**config.mk**
```make
export PLATFORM = ihp-sg13g2
export DESIGN_NAME = inc_seq_gen_flat
export DESIGN_NICKNAME = d
export VERILOG_FILES = /design/src/rtl/inc_seq_gen_if.sv /design/src/rtl/inc_seq_gen.sv /design/src/flat_wrapper.sv
export SDC_FILE = /design/constraint.sdc
export NUM_CORES = 1
export LEC_CHECK = 0
export BUFFER_PORTS_ARGS = -buffer_cell sg13g2_buf_1
export CELL_PAD_IN_SITES_DETAIL_PLACEMENT = 0
export CELL_PAD_IN_SITES_GLOBAL_PLACEMENT = 1
export CORE_AREA = 20 20 83 86
export DETAILED_ROUTE_END_ITERATION = 6
export DIE_AREA = 0 0 103 106
export PLACE_DENSITY = 0.7
export REMOVE_ABC_BUFFERS = 1
export SLEW_MARGIN = 25
export SYNTH_ARGS = -nofsm -noshare
export SYNTH_HDL_FRONTEND = slang
export SYNTH_SLANG_ARGS = --single-unit
```
**constraint.sdc**
```tcl
create_clock -name clk -period 1.2 [get_ports clk]
set_input_delay 0.18 -clock clk [delete_from_list [all_inputs] [get_ports clk]]
set_output_delay 0.18 -clock clk [all_outputs]
set_load 0.05 [all_outputs]
```
**src/rtl/inc_seq_gen_if.sv**
```systemverilog
// Output stream of the 4-bit sequence generator: valid/ready handshake
// carrying the current sequence value and a final-beat marker.
interface inc_seq_gen_if #(
  parameter int WIDTH = 4
);
  logic             out_valid;
  logic             out_ready;
  logic [WIDTH-1:0] out_data;
  logic             out_last;

  // Producer side: the generator drives the beat and watches ready.
  modport master (
    output out_valid,
    output out_data,
    output out_last,
    input  out_ready
  );

  // Consumer side: accepts beats and applies backpressure.
  modport slave (
    input  out_valid,
    input  out_data,
    input  out_last,
    output out_ready
  );
endinterface

```
**src/rtl/inc_seq_gen.sv**
```systemverilog
// 4-bit stepped sequence generator built around the add-by-one incrementer.
// A start request in IDLE captures start/end values and the wrap mode; every
// value from start to end is then offered on the output stream, one beat per
// accepted handshake. Carry out of 15 either wraps to 0 or aborts the run
// with a sticky overflow flag.

// Plain 4-bit incrementer: out = in1 + cin, cout = carry out of bit 3.
module add_by_one (
  input  logic [3:0] in1,
  input  logic       cin,
  output logic [3:0] out,
  output logic       cout
);
  assign {cout, out} = {1'b0, in1} + {4'b0000, cin};
endmodule

module inc_seq_gen #(
  parameter int WIDTH = 4
) (
  input  logic               clk,
  input  logic               rst,
  input  logic               start,
  input  logic [WIDTH-1:0]   start_val,
  input  logic [WIDTH-1:0]   end_val,
  input  logic               wrap,
  inc_seq_gen_if.master      os,
  output logic               busy,
  output logic               done,
  output logic               ovf
);

  typedef enum logic [1:0] {
    IDLE = 2'd0,
    EMIT = 2'd1,
    DONE = 2'd2
  } state_t;

  state_t           state_r;
  state_t           next_state_s;

  logic [WIDTH-1:0] count_r;
  logic [WIDTH-1:0] end_r;
  logic             wrap_r;
  logic             ovf_r;

  logic [WIDTH-1:0] inc_s;
  logic             carry_s;
  logic             last_s;
  logic             hs_s;

  // Successor value and carry always come from the shared incrementer.
  add_by_one u_inc (
    .in1  (count_r),
    .cin  (1'b1),
    .out  (inc_s),
    .cout (carry_s)
  );

  assign last_s = (count_r == end_r);
  // Handshake is qualified by state, not by the out_valid port, so that the
  // ready input never feeds back into the valid decode.
  assign hs_s   = (state_r == EMIT) && os.out_ready;

  // State register; synchronous reset returns to IDLE.
  always_ff @(posedge clk) begin
    if (rst) begin
      state_r <= IDLE;
    end else begin
      state_r <= next_state_s;
    end
  end

  // Next-state decode: leave EMIT only on a handshake of the last beat or on
  // an overflow that is not allowed to wrap; DONE lasts exactly one cycle.
  always_comb begin
    next_state_s = state_r;
    case (state_r)
      IDLE: begin
        if (start) begin
          next_state_s = EMIT;
        end else begin
          next_state_s = IDLE;
        end
      end
      EMIT: begin
        if (hs_s && (last_s || (carry_s && !wrap_r))) begin
          next_state_s = DONE;
        end else begin
          next_state_s = EMIT;
        end
      end
      DONE: begin
        next_state_s = IDLE;
      end
      default: begin
        next_state_s = IDLE;
      end
    endcase
  end

  // Datapath registers: capture the run parameters on an accepted start and
  // advance the count only on a handshake that is not the final beat.
  always_ff @(posedge clk) begin
    if (rst) begin
      count_r <= 4'd0;
      end_r   <= 4'd0;
      wrap_r  <= 1'b0;
      ovf_r   <= 1'b0;
    end else begin
      case (state_r)
        IDLE: begin
          if (start) begin
            count_r <= start_val;
            end_r   <= end_val;
            wrap_r  <= wrap;
            ovf_r   <= 1'b0;
          end
        end
        EMIT: begin
          if (hs_s && !last_s) begin
            if (!carry_s) begin
              count_r <= inc_s;
            end else if (wrap_r) begin
              count_r <= 4'd0;
            end else begin
              ovf_r   <= 1'b1;
            end
          end
        end
        DONE: begin
          count_r <= count_r;
        end
        default: begin
          count_r <= count_r;
        end
      endcase
    end
  end

  // Output decode from state and registers only.
  always_comb begin
    os.out_valid = 1'b0;
    os.out_data  = 4'd0;
    os.out_last  = 1'b0;
    busy         = 1'b0;
    done         = 1'b0;
    ovf          = ovf_r;
    case (state_r)
      IDLE: begin
        busy = 1'b0;
      end
      EMIT: begin
        os.out_valid = 1'b1;
        os.out_data  = count_r;
        os.out_last  = last_s;
        busy         = 1'b1;
      end
      DONE: begin
        busy = 1'b1;
        done = 1'b1;
      end
      default: begin
        busy = 1'b0;
      end
    endcase
  end

endmodule
```
**src/flat_wrapper.sv**
```systemverilog
// flat-port wrapper written by rule: the top's interface ports become plain ports
module inc_seq_gen_flat 
#(
  parameter int WIDTH = 4
)
  (clk, rst, start, start_val, end_val, wrap, busy, done, ovf, os_out_valid, os_out_data, os_out_last, os_out_ready);
  inc_seq_gen_if #(.WIDTH(WIDTH)) os_i ();
  input  logic clk;
  input  logic rst;
  input  logic start;
  input  logic [WIDTH-1:0] start_val;
  input  logic [WIDTH-1:0] end_val;
  input  logic wrap;
  output logic busy;
  output logic done;
  output logic ovf;
  output wire logic [$bits(os_i.out_valid)-1:0] os_out_valid;
  output wire logic [$bits(os_i.out_data)-1:0] os_out_data;
  output wire logic [$bits(os_i.out_last)-1:0] os_out_last;
  input wire logic [$bits(os_i.out_ready)-1:0] os_out_ready;
  assign os_out_valid = os_i.out_valid;
  assign os_out_data = os_i.out_data;
  assign os_out_last = os_i.out_last;
  assign os_i.out_ready = os_out_ready;
  inc_seq_gen #(.WIDTH(WIDTH)) u_core (.clk(clk), .rst(rst), .start(start), .start_val(start_val), .end_val(end_val), .wrap(wrap), .os(os_i), .busy(busy), .done(done), .ovf(ovf));
endmodule
```
**ihp-sg13g2_excerpts/config.mk**
```make
# Excerpt of ihp-sg13g2/config.mk
# A value set with ?= is a default, which the design's own settings replace.
export DONT_USE_CELLS += \
sg13g2_lgcp_1 \
sg13g2_sighold \
sg13g2_slgcp_1 \
sg13g2_dfrbp_2
export IO_PLACER_V ?= Metal2
export IO_PLACER_H ?= Metal3
export MIN_ROUTING_LAYER    ?= Metal2
export MAX_ROUTING_LAYER    ?= Metal5
```
**ihp-sg13g2_excerpts/tech.lef**
```lef
# Excerpt of ihp-sg13g2/lef/sg13g2_tech.lef
LAYER Metal2
  TYPE ROUTING ;
  DIRECTION VERTICAL ;
  PITCH 0.48 ;
  WIDTH 0.20 ;
END Metal2
LAYER Metal3
  TYPE ROUTING ;
  DIRECTION HORIZONTAL ;
  PITCH 0.42 ;
  WIDTH 0.20 ;
END Metal3
LAYER Metal4
  TYPE ROUTING ;
  DIRECTION VERTICAL ;
  PITCH 0.48 ;
  WIDTH 0.20 ;
END Metal4
LAYER Metal5
  TYPE ROUTING ;
  DIRECTION HORIZONTAL ;
  PITCH 0.42 ;
  WIDTH 0.20 ;
END Metal5
# Excerpt of ihp-sg13g2/lef/sg13g2_stdcell.lef
SITE CoreSite
  CLASS CORE ;
  SIZE 0.48 BY 3.78 ;
END CoreSite
```
**ihp-sg13g2_excerpts/setRC.tcl**
```tcl
# Excerpt of ihp-sg13g2/setRC.tcl
# kohm/um and pF/um, for estimates until the routed wires are extracted.
set_layer_rc -layer Metal2 -resistance 2.53519E-03 -capacitance 1.69121E-04
set_layer_rc -layer Metal3 -resistance 1.54329E-03 -capacitance 1.82832E-04
set_layer_rc -layer Metal4 -resistance 6.31424E-04 -capacitance 1.66454E-04
set_layer_rc -layer Metal5 -resistance 6.84051E-04 -capacitance 8.57431E-05
set_wire_rc -signal -resistance 2.07259E-03 -capacitance 1.73072E-04
set_wire_rc -clock -resistance 2.48603E-03 -capacitance 1.44812E-04
```
**ihp-sg13g2_excerpts/cells.lib**
```liberty
/* Excerpt of the cell library that the flow read, with its values unchanged. It holds, for a
   selection of cell families, the type with the most total area after synthesis of the first run.
   It also covers part of the worst setup path after layout of the first run. Some of that path's
   arcs have their delay table, with only the index points near the path's slews and loads. Where
   several tables fit an arc's edges, the slowest sets its delay; tables that set no delay on this
   path are left out. Everything else is left out. */
/* ihp-sg13g2/lib/sg13g2_stdcell_typ_1p20V_25C.lib */
library (sg13g2_stdcell_typ_1p20V_25C) {
  delay_model : table_lookup;
  capacitive_load_unit (1,pf);
  leakage_power_unit : "1pW";
  time_unit : "1ns";
  voltage_unit : "1V";
  nom_temperature : 25;
  nom_voltage : 1.2;
  operating_conditions (sg13g2_stdcell_typ_1p20V_25C) {
    process : 1;
    temperature : 25;
    voltage : 1.2;
  }
  lu_table_template (TIMING_DELAY_7x7ds1) {
    variable_1 : input_net_transition;
    variable_2 : total_output_net_capacitance;
  }
  cell (sg13g2_buf_4) {
    area : 14.5152;
    pin (X) {
      direction : "output";
      function : "A";
      max_capacitance : 1.2;
      timing () {
        related_pin : "A";
        timing_sense : positive_unate;
        timing_type : combinational;
        cell_fall (TIMING_DELAY_7x7ds1) {
          index_1 ("0.0186, 0.0966");
          index_2 ("0.001, 0.0936");
          values ( \
            "0.0624446, 0.126646", \
            "0.0998451, 0.165055" \
          );
        }
      }
    }
    pin (A) {
      direction : "input";
      capacitance : 0.00370215;
    }
  }
  cell (sg13g2_dfrbpq_1) {
    area : 48.9888;
    cell_leakage_power : 510.516;
    pin (Q) {
      direction : "output";
      function : "IQ";
      max_capacitance : 0.3;
      timing () {
        related_pin : "CLK";
        timing_sense : non_unate;
        timing_type : rising_edge;
        cell_rise (TIMING_DELAY_7x7ds1) {
          index_1 ("0.0186, 0.0966");
          index_2 ("0.0234, 0.039, 0.0648");
          values ( \
            "0.221556, 0.264872, 0.336742", \
            "0.259702, 0.303134, 0.374646" \
          );
        }
      }
    }
    pin (CLK) {
      direction : "input";
      capacitance : 0.00276968;
    }
    pin (D) {
      direction : "input";
      capacitance : 0.00141962;
    }
    pin (RESET_B) {
      direction : "input";
      capacitance : 0.00508666;
    }
    ff (IQ,IQN) {
      clear : "RESET_B'";
      clocked_on : "CLK";
      next_state : "D";
    }
  }
  cell (sg13g2_mux2_1) {
    area : 18.144;
    cell_leakage_power : 246.339;
    pin (X) {
      direction : "output";
      function : "(!S*A0)+(S*A1)";
      max_capacitance : 0.3;
    }
    pin (A0) {
      direction : "input";
      capacitance : 0.00278055;
    }
    pin (A1) {
      direction : "input";
      capacitance : 0.00288461;
    }
    pin (S) {
      direction : "input";
      capacitance : 0.00505031;
    }
  }
  cell (sg13g2_nand3_1) {
    area : 9.072;
    pin (Y) {
      direction : "output";
      function : "!(A*B*C)";
      max_capacitance : 0.3;
      timing () {
        related_pin : "A";
        timing_sense : negative_unate;
        timing_type : combinational;
        cell_fall (TIMING_DELAY_7x7ds1) {
          index_1 ("0.0186, 0.0966, 0.174");
          index_2 ("0.001, 0.0234");
          values ( \
            "0.0439296, 0.180243", \
            "0.0694206, 0.217081", \
            "0.0856332, 0.252329" \
          );
        }
      }
    }
    pin (A) {
      direction : "input";
      capacitance : 0.00287977;
    }
    pin (B) {
      direction : "input";
      capacitance : 0.00300949;
    }
    pin (C) {
      direction : "input";
      capacitance : 0.00297917;
    }
  }
  cell (sg13g2_nor4_2) {
    area : 21.7728;
    pin (Y) {
      direction : "output";
      function : "!(A+B+C+D)";
      max_capacitance : 0.6;
      timing () {
        related_pin : "D";
        timing_sense : negative_unate;
        timing_type : combinational;
        cell_fall (TIMING_DELAY_7x7ds1) {
          index_1 ("0.0966, 0.174");
          index_2 ("0.001, 0.0468");
          values ( \
            "0.047281, 0.122949", \
            "0.0596324, 0.158041" \
          );
        }
      }
    }
    pin (A) {
      direction : "input";
      capacitance : 0.00575888;
    }
    pin (B) {
      direction : "input";
      capacitance : 0.00571716;
    }
    pin (C) {
      direction : "input";
      capacitance : 0.00567206;
    }
    pin (D) {
      direction : "input";
      capacitance : 0.00553397;
    }
  }
  cell (sg13g2_o21ai_1) {
    area : 9.072;
    cell_leakage_power : 126.64;
    pin (Y) {
      direction : "output";
      function : "!((A1+A2)*B1)";
      max_capacitance : 0.3;
      timing () {
        related_pin : "A1";
        timing_sense : negative_unate;
        timing_type : combinational;
        cell_rise (TIMING_DELAY_7x7ds1) {
          index_1 ("0.0186, 0.0966, 0.174");
          index_2 ("0.001, 0.0234");
          values ( \
            "0.0668415, 0.223627", \
            "0.0953483, 0.256032", \
            "0.113884, 0.283765" \
          );
        }
      }
    }
    pin (A1) {
      direction : "input";
      capacitance : 0.00337155;
    }
    pin (A2) {
      direction : "input";
      capacitance : 0.0033406;
    }
    pin (B1) {
      direction : "input";
      capacitance : 0.00320963;
    }
  }
  cell (sg13g2_xor2_1) {
    area : 14.5152;
    pin (X) {
      direction : "output";
      function : "(A^B)";
      max_capacitance : 0.3;
      timing () {
        related_pin : "A";
        timing_sense : positive_unate;
        timing_type : combinational;
        when : "!B";
        cell_rise (TIMING_DELAY_7x7ds1) {
          index_1 ("0.0966, 0.174, 0.3294");
          index_2 ("0.001, 0.0234");
          values ( \
            "0.108702, 0.241829", \
            "0.133612, 0.266107", \
            "0.170334, 0.302101" \
          );
        }
      }
    }
    pin (A) {
      direction : "input";
      capacitance : 0.00574527;
    }
    pin (B) {
      direction : "input";
      capacitance : 0.00513561;
    }
  }
}
```
* Cells and area after synthesis of the first run, for the excerpt's cell types
** Instances and area
- dfrbpq_1 :: number 12, area 587.9 µm²
- mux2_1 :: number 6, area 108.9 µm²
- o21ai_1 :: number 10, area 90.7 µm²
- xor2_1 :: number 4, area 58.1 µm²
- nand3_1 :: number 3, area 27.2 µm²
- nor4_2 :: number 1, area 21.8 µm²
- buf_4 :: number 1, area 14.5 µm²
- other types (16) :: number 50, area 435.5 µm²
- all cells :: number 87, area 1344.5 µm²

* Worst setup path after layout of the first run, arc by arc
Loads are pin plus wire capacitance. Wire resistance can move a delay away from a plain table lookup.
** Launch
- Kind :: flip-flop to flip-flop
- Launch clock arrival :: 0.1633 ns
** Arcs
- dfrbpq_1 :: timing arc CLK -> Q, edge in and out rise -> rise, wire delay to the input 0.0000 ns, input transition 0.0650 ns, load capacitance 0.0296 pF, arc delay 0.2611 ns
- xor2_1 :: timing arc A -> X, edge in and out rise -> rise, wire delay to the input 0.0006 ns, input transition 0.1258 ns, load capacitance 0.0086 pF, arc delay 0.1630 ns
- nor4_2 :: timing arc D -> Y, edge in and out rise -> fall, wire delay to the input 0.0001 ns, input transition 0.1015 ns, load capacitance 0.0103 pF, arc delay 0.0638 ns
- buf_1 :: timing arc A -> X, edge in and out fall -> fall, wire delay to the input 0.0001 ns, input transition 0.0483 ns, load capacitance 0.0110 pF, arc delay 0.0901 ns
- o21ai_1 :: timing arc A1 -> Y, edge in and out fall -> rise, wire delay to the input 0.0001 ns, input transition 0.0433 ns, load capacitance 0.0055 pF, arc delay 0.1073 ns
- nand3_1 :: timing arc A -> Y, edge in and out rise -> fall, wire delay to the input 0.0001 ns, input transition 0.0916 ns, load capacitance 0.0078 pF, arc delay 0.1121 ns
- buf_4 :: timing arc A -> X, edge in and out fall -> fall, wire delay to the input 0.0001 ns, input transition 0.0942 ns, load capacitance 0.0192 pF, arc delay 0.1114 ns
- o21ai_1 :: timing arc A1 -> Y, edge in and out fall -> rise, wire delay to the input 0.0002 ns, input transition 0.0311 ns, load capacitance 0.0045 pF, arc delay 0.0960 ns
** End of the path
- Arrival time :: 1.1694 ns
- Required time :: 1.2366 ns
- Setup slack :: 0.0672 ns

==> flow_summary_export.csv, run 1 <==
group,metric,value,unit
pwr,p_leak,0.136,uW
synthesis,yosys_warnings,1,
cells_and_area,layout-drive-gt1-share,0.136,
worst_setup_path,crit_top_cell,"o21ai_1",
floorplanning,die-area,10900,um^2
timing,fmax,883,MHz
worst_setup_path,arrival,1.17,ns
clock_tree,numCtsBuffers,3,
clock_tree,hold_buffers,0,
timing,setup_viol,0,
cells_and_area,finalNonFillerCells,125,
min_path,min_path_cells,2,
route,drc,0,
clock_tree,clock_latency,0.17,ns
global_routing,gr-usage-metal3,0.0625,
place,dp_hpwl,2200,um
timing,min_period_over_period,0.944,
timing,drv_slew,0,
clock_tree,h-tree-depth,1,
worst_setup_path,cp_cell_sequence,"xor2_1 > nor4_2 > buf_1 > o21ai_1 > nand3_1 > buf_4 > o21ai_1",
floorplanning,core,3770,um^2
timing,final-hold-violation-count,0,
route,drtIter0Drc,55,
pwr,vdd_drop_max,0.00322,V
pwr,clockPowerShare,0.134,
synthesis,synthesis.area,1340,um^2
worst_setup_path,regToRegSetupSlack,0.07,ns
route,firstDrtPassIters,4,
status,status,"completed",
floorplanning,ios,22,
synthesis,synth_ff_type,"dfrbpq_1",
timing,holdWs,0.210,ns
synthesis,synth_seq_area_share,0.437,
synthesis,syn_avg_cell_area,15.5,um^2
place,port_buffers,21,
floorplanning,tap_cells,0,
worst_setup_path,worst_r2r_endpoint,"u_core.count_r[3]",
worst_setup_path,crit_fanout,5,
route,viasPerCell,5.22,
min_path,min_from,"os_out_ready",
worst_setup_path,startpoint_type,"register",
clock_tree,root_buffer,"buf_2",
route,ant_nets,0,
clock_tree,clkSinkCount,12,
worst_setup_path,slowest_stage,"dfrbpq_1",
place,place_congestion,0.498,
synthesis,ys_ff_latch,12,
pwr,intPower,734,uW
worst_setup_path,r2r_cells,7,
cells_and_area,diodes,0,
cells_and_area,nets,140,
global_routing,grt_pass1_wl,4440,um
route,vias,652,
worst_setup_path,endpoint_kind,"register",
worst_setup_path,cp_top_family,"flip-flops",
pwr,power_frac_seq,0.625,
floorplanning,die_y,106,um
route,wl_per_cell,22.0,um
synthesis,synth.most_common_cell,"dfrbpq_1",
timing,finClkSkew,0.00289,ns
route,drt-total-wl,2750,um
floorplanning,start_util,0.356,
global_routing,grt_overflow,0,
timing,drv_fanout,0,
global_routing,grt_pass1_vias,733,
global_routing,grt_max_degree,9,
timing,period_minus_slack,1.13,ns
floorplanning,die_w,103,um
timing,max_slew_margin,0.911,
synthesis,synthCells,87,
synthesis,synth_commonest_cells,"dfrbpq_1, o21ai_1, and2_1, nor2b_1, a21oi_1",
pwr,power_density,585,nW/um^2
floorplanning,rows,16,
run,drv_cap,0,
synthesis,yosysTopAreaCell,"dfrbpq_1",
synthesis,netlist.area_leader.share,0.437,
min_path,hold_path.class,"in2reg",
worst_setup_path,r2r-start,"u_core.count_r[3]",
worst_setup_path,cp.required,1.24,ns
clock_tree,cts_tree,"built",
global_routing,track_usage,0.0376,
global_routing,grt_use_metal4,0,
clock_tree,clockBufferDepth,2,
global_routing,global_route.usage.metal2,0.0920,
synthesis,synth.distinct_cells,23,
global_routing,grt.busiest_layer,"Metal2",
pwr,p_comb_frac,0.241,
clock_tree,path_clk_slew,0.07,ns
cells_and_area,area.growth.synth_to_final,23.2,%
min_path,min_to,"u_core.state_r[1]",
global_routing,antenna_found_initial,0,
place,numPlacedInstances,120,
synthesis,synth.area.top_cells,"dfrbpq_1, mux2_1, o21ai_1",
worst_setup_path,critical-path-max-stage-delay,0.26,ns
worst_setup_path,path_class,"reg2reg",
timing,worst_pin_slew,0.224,ns
worst_setup_path,crit_buf_inv,2,
pwr,p_sw_frac,0.242,
pwr,power_switching,235,uW
worst reg2reg max path, delay by kind of cell (launching register included):
family | cells | stage delay (ns)
DFF | 1 | 0.26
AOI/OAI and AO/OA | 2 | 0.21
buffers and inverters | 2 | 0.20
and+or+nand+nor | 2 | 0.17
xor gates and xnor gates | 1 | 0.16
cell usage in the layout, fill, tap and decap left out:
cell type / instances
xor2_1: 4
or2_1: 1
inv_2: 1
buf_8: 1
and4_1: 1
mux2_1: 6
nor3_1: 3
o21ai_1: 10
nand2_2: 2
buf_1: 20
inv_1: 4
or2_2: 1
nand3_1: 3
nor4_2: 1
a21oi_1: 8
nand2b_1: 2
and2_1: 9
nor2_1: 3
nand2_1: 3
tiehi: 12
buf_4: 1
nand3b_1: 1
nor2b_1: 9
dfrbpq_2: 3
buf_2: 7
dfrbpq_1: 9
power by group through the flow:
| stage | combinational [uW] | clock [uW] | sequential (uW) |
|---|---|---|---|
| global placement | 218 | 0 | 612 |
| CTS | 225 | 138 | 602 |
| floorplan | 160 | 0 | 605 |
| global route | 255 | 152 | 607 |
| finish | 234 | 130 | 606 |
| detailed placement | 219 | 0 | 613 |
registers in the layout (all words and copies together) (netlist names):
name / count
u_core.state_r: 2
u_core.ovf: 1
u_core.wrap_r: 1
u_core.end_r: 4
u_core.count_r: 4
through the flow:
stage | setup TNS [ns] | util | power (uW) | area [um^2] | setup slack [ns]
after CTS | 0 | 0.432 | 966 | 1630 | 0.00852
after floorplan | 0 | - | 765 | 1400 | 0.139
after global placement | 0 | 0.422 | 831 | 1590 | 0.162
final | 0 | 0.439 | 969 | 1660 | 0.0672
after global routing | -0.00729 | 0.439 | 1010 | 1660 | -0.00729
after detailed placement | 0 | 0.422 | 832 | 1590 | 0.163
cells by family (layout without fill, tap and decap cells):
kind of cell / count (synthesis) / count (layout) / share of synthesized area
XOR/XNOR: 4 / 4 / 0.0432
flip-flops: 12 / 12 / 0.437
multiplexers: 6 / 6 / 0.0810
buffers and inverters: 7 / 34 / 0.0391
other: 1 / 12 / 0.00540
AND/OR/NAND/NOR: 39 / 39 / 0.273
AO/OA/AOI/OAI: 18 / 18 / 0.121
cell type report:
cell class | count | area [um^2]
repair buffers | 26 | 220
tie cells | 12 | 87.1
flip-flops and latches | 12 | 593
inverters | 5 | 29.0
multi-input cells | 67 | 700
clock buffers | 3 | 27.2
fillers | 250 | 2120
worst max path at each step:
stage	slack [ns]	end	cells past startpoint	start
2_1_floorplan	0.14	busy	3	u_core.state_r[1]
3_3_place_gp	0.16	os_out_data[1]	5	u_core.state_r[0]
3_5_place_dp	0.16	os_out_data[1]	5	u_core.state_r[0]
4_1_cts	0.009	os_out_data[1]	5	u_core.state_r[0]
5_1_grt	-0.007	u_core.count_r[3]	7	u_core.count_r[3]
6_report	0.07	u_core.count_r[3]	7	u_core.count_r[3]
repair_timing:
item                       in CTS  in global routing
setup endpoints to repair       3                  9
pin swaps                       1                  1
setup buffers                   1                  1
gates resized for setup         2                  6
per-layer routing:
layer	up-vias	share of wire	wire length, um
Metal4	0	0.018	50
Metal5	-	0	0
Metal1	366	-	-
Metal2	274	0.53	1450
Metal3	12	0.45	1250
(Power assumes the default switching activity.)
==> run 2: changes to the inputs <==
--- a/config.mk
+++ b/config.mk
@@ -5,13 +5,14 @@
 export SDC_FILE = /design/constraint.sdc
 export NUM_CORES = 1
 export LEC_CHECK = 0
+export ABC_AREA = 1
 export BUFFER_PORTS_ARGS = -buffer_cell sg13g2_buf_1
 export CELL_PAD_IN_SITES_DETAIL_PLACEMENT = 0
 export CELL_PAD_IN_SITES_GLOBAL_PLACEMENT = 1
 export CORE_AREA = 20 20 83 86
 export DETAILED_ROUTE_END_ITERATION = 6
 export DIE_AREA = 0 0 103 106
-export PLACE_DENSITY = 0.7
+export PLACE_DENSITY = 0.75
 export REMOVE_ABC_BUFFERS = 1
 export SLEW_MARGIN = 25
 export SYNTH_ARGS = -nofsm -noshare
==> run 2 against run 1 <==
Fmax is 2.1% higher. Critical endpoint is now os_out_last. Largest power group unchanged. Wire length increased by 8.2%. Worst hold slack got worse by 0.012 ns. Via count rose by 19%. Cell area increased by 12%. Combinational power is 24% higher. Synthesized cell count rose by 30%. Flip-flop and latch count stayed put. Die area unchanged. Non-clock buffer count up 6. Utilization increased by 5.4 points.
==> flow_summary_export.csv, run 2 <==
group,metric,value,unit
place,numPlacedInstances,149,
pwr,p_sw_frac,0.261,
global_routing,global_route.usage.metal2,0.0979,
pwr,p_leak,0.126,uW
pwr,power_density,557,nW/um^2
cells_and_area,finalNonFillerCells,157,
global_routing,grt_overflow,0,
global_routing,grt_max_degree,9,
cells_and_area,layout-drive-gt1-share,0.134,
pwr,p_comb_frac,0.279,
floorplanning,rows,16,
worst_setup_path,path_class,"reg2out",
floorplanning,ios,22,
synthesis,yosysTopAreaCell,"dfrbpq_1",
route,drtIter0Drc,26,
synthesis,ys_ff_latch,12,
pwr,clockPowerShare,0.129,
floorplanning,core,3770,um^2
place,place_ws,-0.0218,ns
synthesis,synth_commonest_cells,"nand2_1, inv_1, nor2_1, dfrbpq_1, nor2b_1",
global_routing,grt.busiest_layer,"Metal2",
global_routing,track_usage,0.0407,
cells_and_area,seq_area,593,um^2
pwr,power_switching,271,uW
synthesis,synth_xor_area_frac,0.0509,
pwr,intPower,764,uW
route,firstDrtPassIters,4,
cells_and_area,n_fill_cell,241,
synthesis,yosys.area_share.simple,0.344,
cells_and_area,largestRegisters,"u_core.count_r (4), u_core.end_r (4), u_core.state_r (2)",
route,vias,777,
place,port_buffers,21,
floorplanning,start_util,0.378,
cells_and_area,utilization,0.493,
floorplanning,die-area,10900,um^2
clock_tree,root_buffer,"buf_2",
timing,drv_fanout,0,
timing,fmax,902,MHz
worst_setup_path,cp.required,1.02,ns
timing,min_period_over_period,0.924,
worst_setup_path,endpoint_kind,"output port",
timing,max_slew_margin,0.912,
synthesis,netlist.area_leader.share,0.412,
floorplanning,die_y,106,um
global_routing,grt_use_metal4,0,
cells_and_area,final_cell_mix,"buf_1, nand2_1, nor2_1, inv_1, tiehi",
cells_and_area,final_cell_area,1860,um^2
place,place_congestion,0.488,
worst_setup_path,crit_fanout,6,
timing,period_minus_slack,1.11,ns
timing,finClkSkew,0.00754,ns
min_path,hold_path.class,"in2reg",
route,viasPerCell,4.95,
cells_and_area,nets,172,
synthesis,yosys_warnings,1,
synthesis,synth.most_common_cell,"nand2_1",
clock_tree,clock_latency,0.17,ns
pwr,power_frac_seq,0.591,
status,status,"completed",
clock_tree,clkSinkCount,12,
worst_setup_path,startpoint_type,"register",
clock_tree,numCtsBuffers,3,
route,ant_nets,0,
timing,worst_pin_slew,0.220,ns
synthesis,synthCells,113,
synthesis,synth_seq_area_share,0.412,
global_routing,gr-usage-metal3,0.0691,
route,wl_per_cell,18.9,um
route,drt-total-wl,2970,um
clock_tree,h-tree-depth,1,
cells_and_area,area.growth.synth_to_final,30.4,%
clock_tree,path_clk_slew,0.08,ns
cells_and_area,diodes,0,
pwr,vdd_drop_max,0.00268,V
global_routing,grt_pass1_vias,817,
cells_and_area,multi_input_area,735,um^2
synthesis,synth.distinct_cells,18,
place,post_dp_cell_area,1760,um^2
route,drc,0,
synthesis,syn_avg_cell_area,12.6,um^2
synthesis,synth_compound_area_frac,0.108,
synthesis,synth_comb_area_leader,"simple AND/OR/NAND/NOR gates",
clock_tree,hold_buffers,0,
global_routing,grt_pass1_wl,4880,um
floorplanning,die_w,103,um
timing,drv_slew,0,
cells_and_area,mostFrequentLayoutCell,"buf_1",
synthesis,muxShareOfSynthArea,0,
timing,setup_viol,0,
timing,final-hold-violation-count,0,
timing,fin_setup_tns,0,ns
run,drv_cap,0,
place,dp_hpwl,2350,um
clock_tree,clockBufferDepth,2,
synthesis,synth.area.top_cells,"dfrbpq_1, nand2_1, nor2b_1",
synthesis,synth_ff_type,"dfrbpq_1",
clock_tree,cts_tree,"built",
synthesis,synthesis.area,1430,um^2
worst_setup_path,arrival,0.93,ns
global_routing,antenna_found_initial,0,
timing,worst_slack,0.0910,ns
floorplanning,tap_cells,0,
run 2: changes by cell type after synthesis, moves of 3 or more:
cell,previous run,this run
and2_1,9,0
nand3_1,3,6
mux2_1,6,0
o21ai_1,10,7
inv_1,4,13
nor2_1,3,13
nand2_1,4,25
run 2: area by class of cell:
type / count / share of cell area
clock buffer: 3 / 0.0146
inverter: 15 / 0.0507
timing repair buffer: 32 / 0.174
tie: 12 / 0.0468
sequential: 12 / 0.319
multi-input combinational: 83 / 0.395
run 2: path summary, 6_finish.rpt:
check | slack (ns) | from | end | cells past startpoint
hold reg to reg | 0.30 | u_core.ovf | u_core.ovf | 2
hold / removal | 0.20 | end_val[1] | u_core.end_r[1] | 3
setup reg to reg | 0.12 | u_core.state_r[0] | u_core.count_r[3] | 9
setup / recovery | 0.09 | u_core.state_r[0] | os_out_last | 7
run 2: power groups by stage:
stage               clock (uW)  sequential (uW)  combinational, uW
floorplan                    0              613                184
global placement             0              619                267
detailed placement           0              620                266
CTS                        140              608                271
global route               158              614                323
finish                     134              612                289
run 2: cell families after synthesis:
family,Yosys count
xor+xnor,5
other cells,1
simple gates,61
compound gates,17
buf+inv,17
flops,12
run 2: worst max-delay path, cell delays in order, from the launching register on:
cell      delay [ns]
dfrbpq_1        0.22
inv_4           0.03
nor2_2          0.07
inv_4           0.05
nor2_1          0.10
nand2_1         0.09
nor2b_2         0.09
buf_8           0.11
run 2: metrics by stage:
| stage | hold WS, ns | total power (uW) |
|---|---|---|
| floorplan | 0.267 | 797 |
| global placement | 0.284 | 885 |
| detailed placement | 0.285 | 886 |
| CTS | 0.192 | 1020 |
| global route | 0.190 | 1090 |
| finish | 0.198 | 1040 |
run 2: repair_timing:
item                                    4_1_cts  5_1_grt
pin swaps                                     0        2
endpoints found under the setup margin        5        6
setup buffers                                 0        5
cloned                                        0        0
resized for setup                             2        7
run 2: per-layer routing:
metal / wire (um) / vias up
Metal5: 0 / -
Metal2: 1520 / 327
Metal3: 1410 / 10
Metal1: - / 440
Metal4: 45 / 0
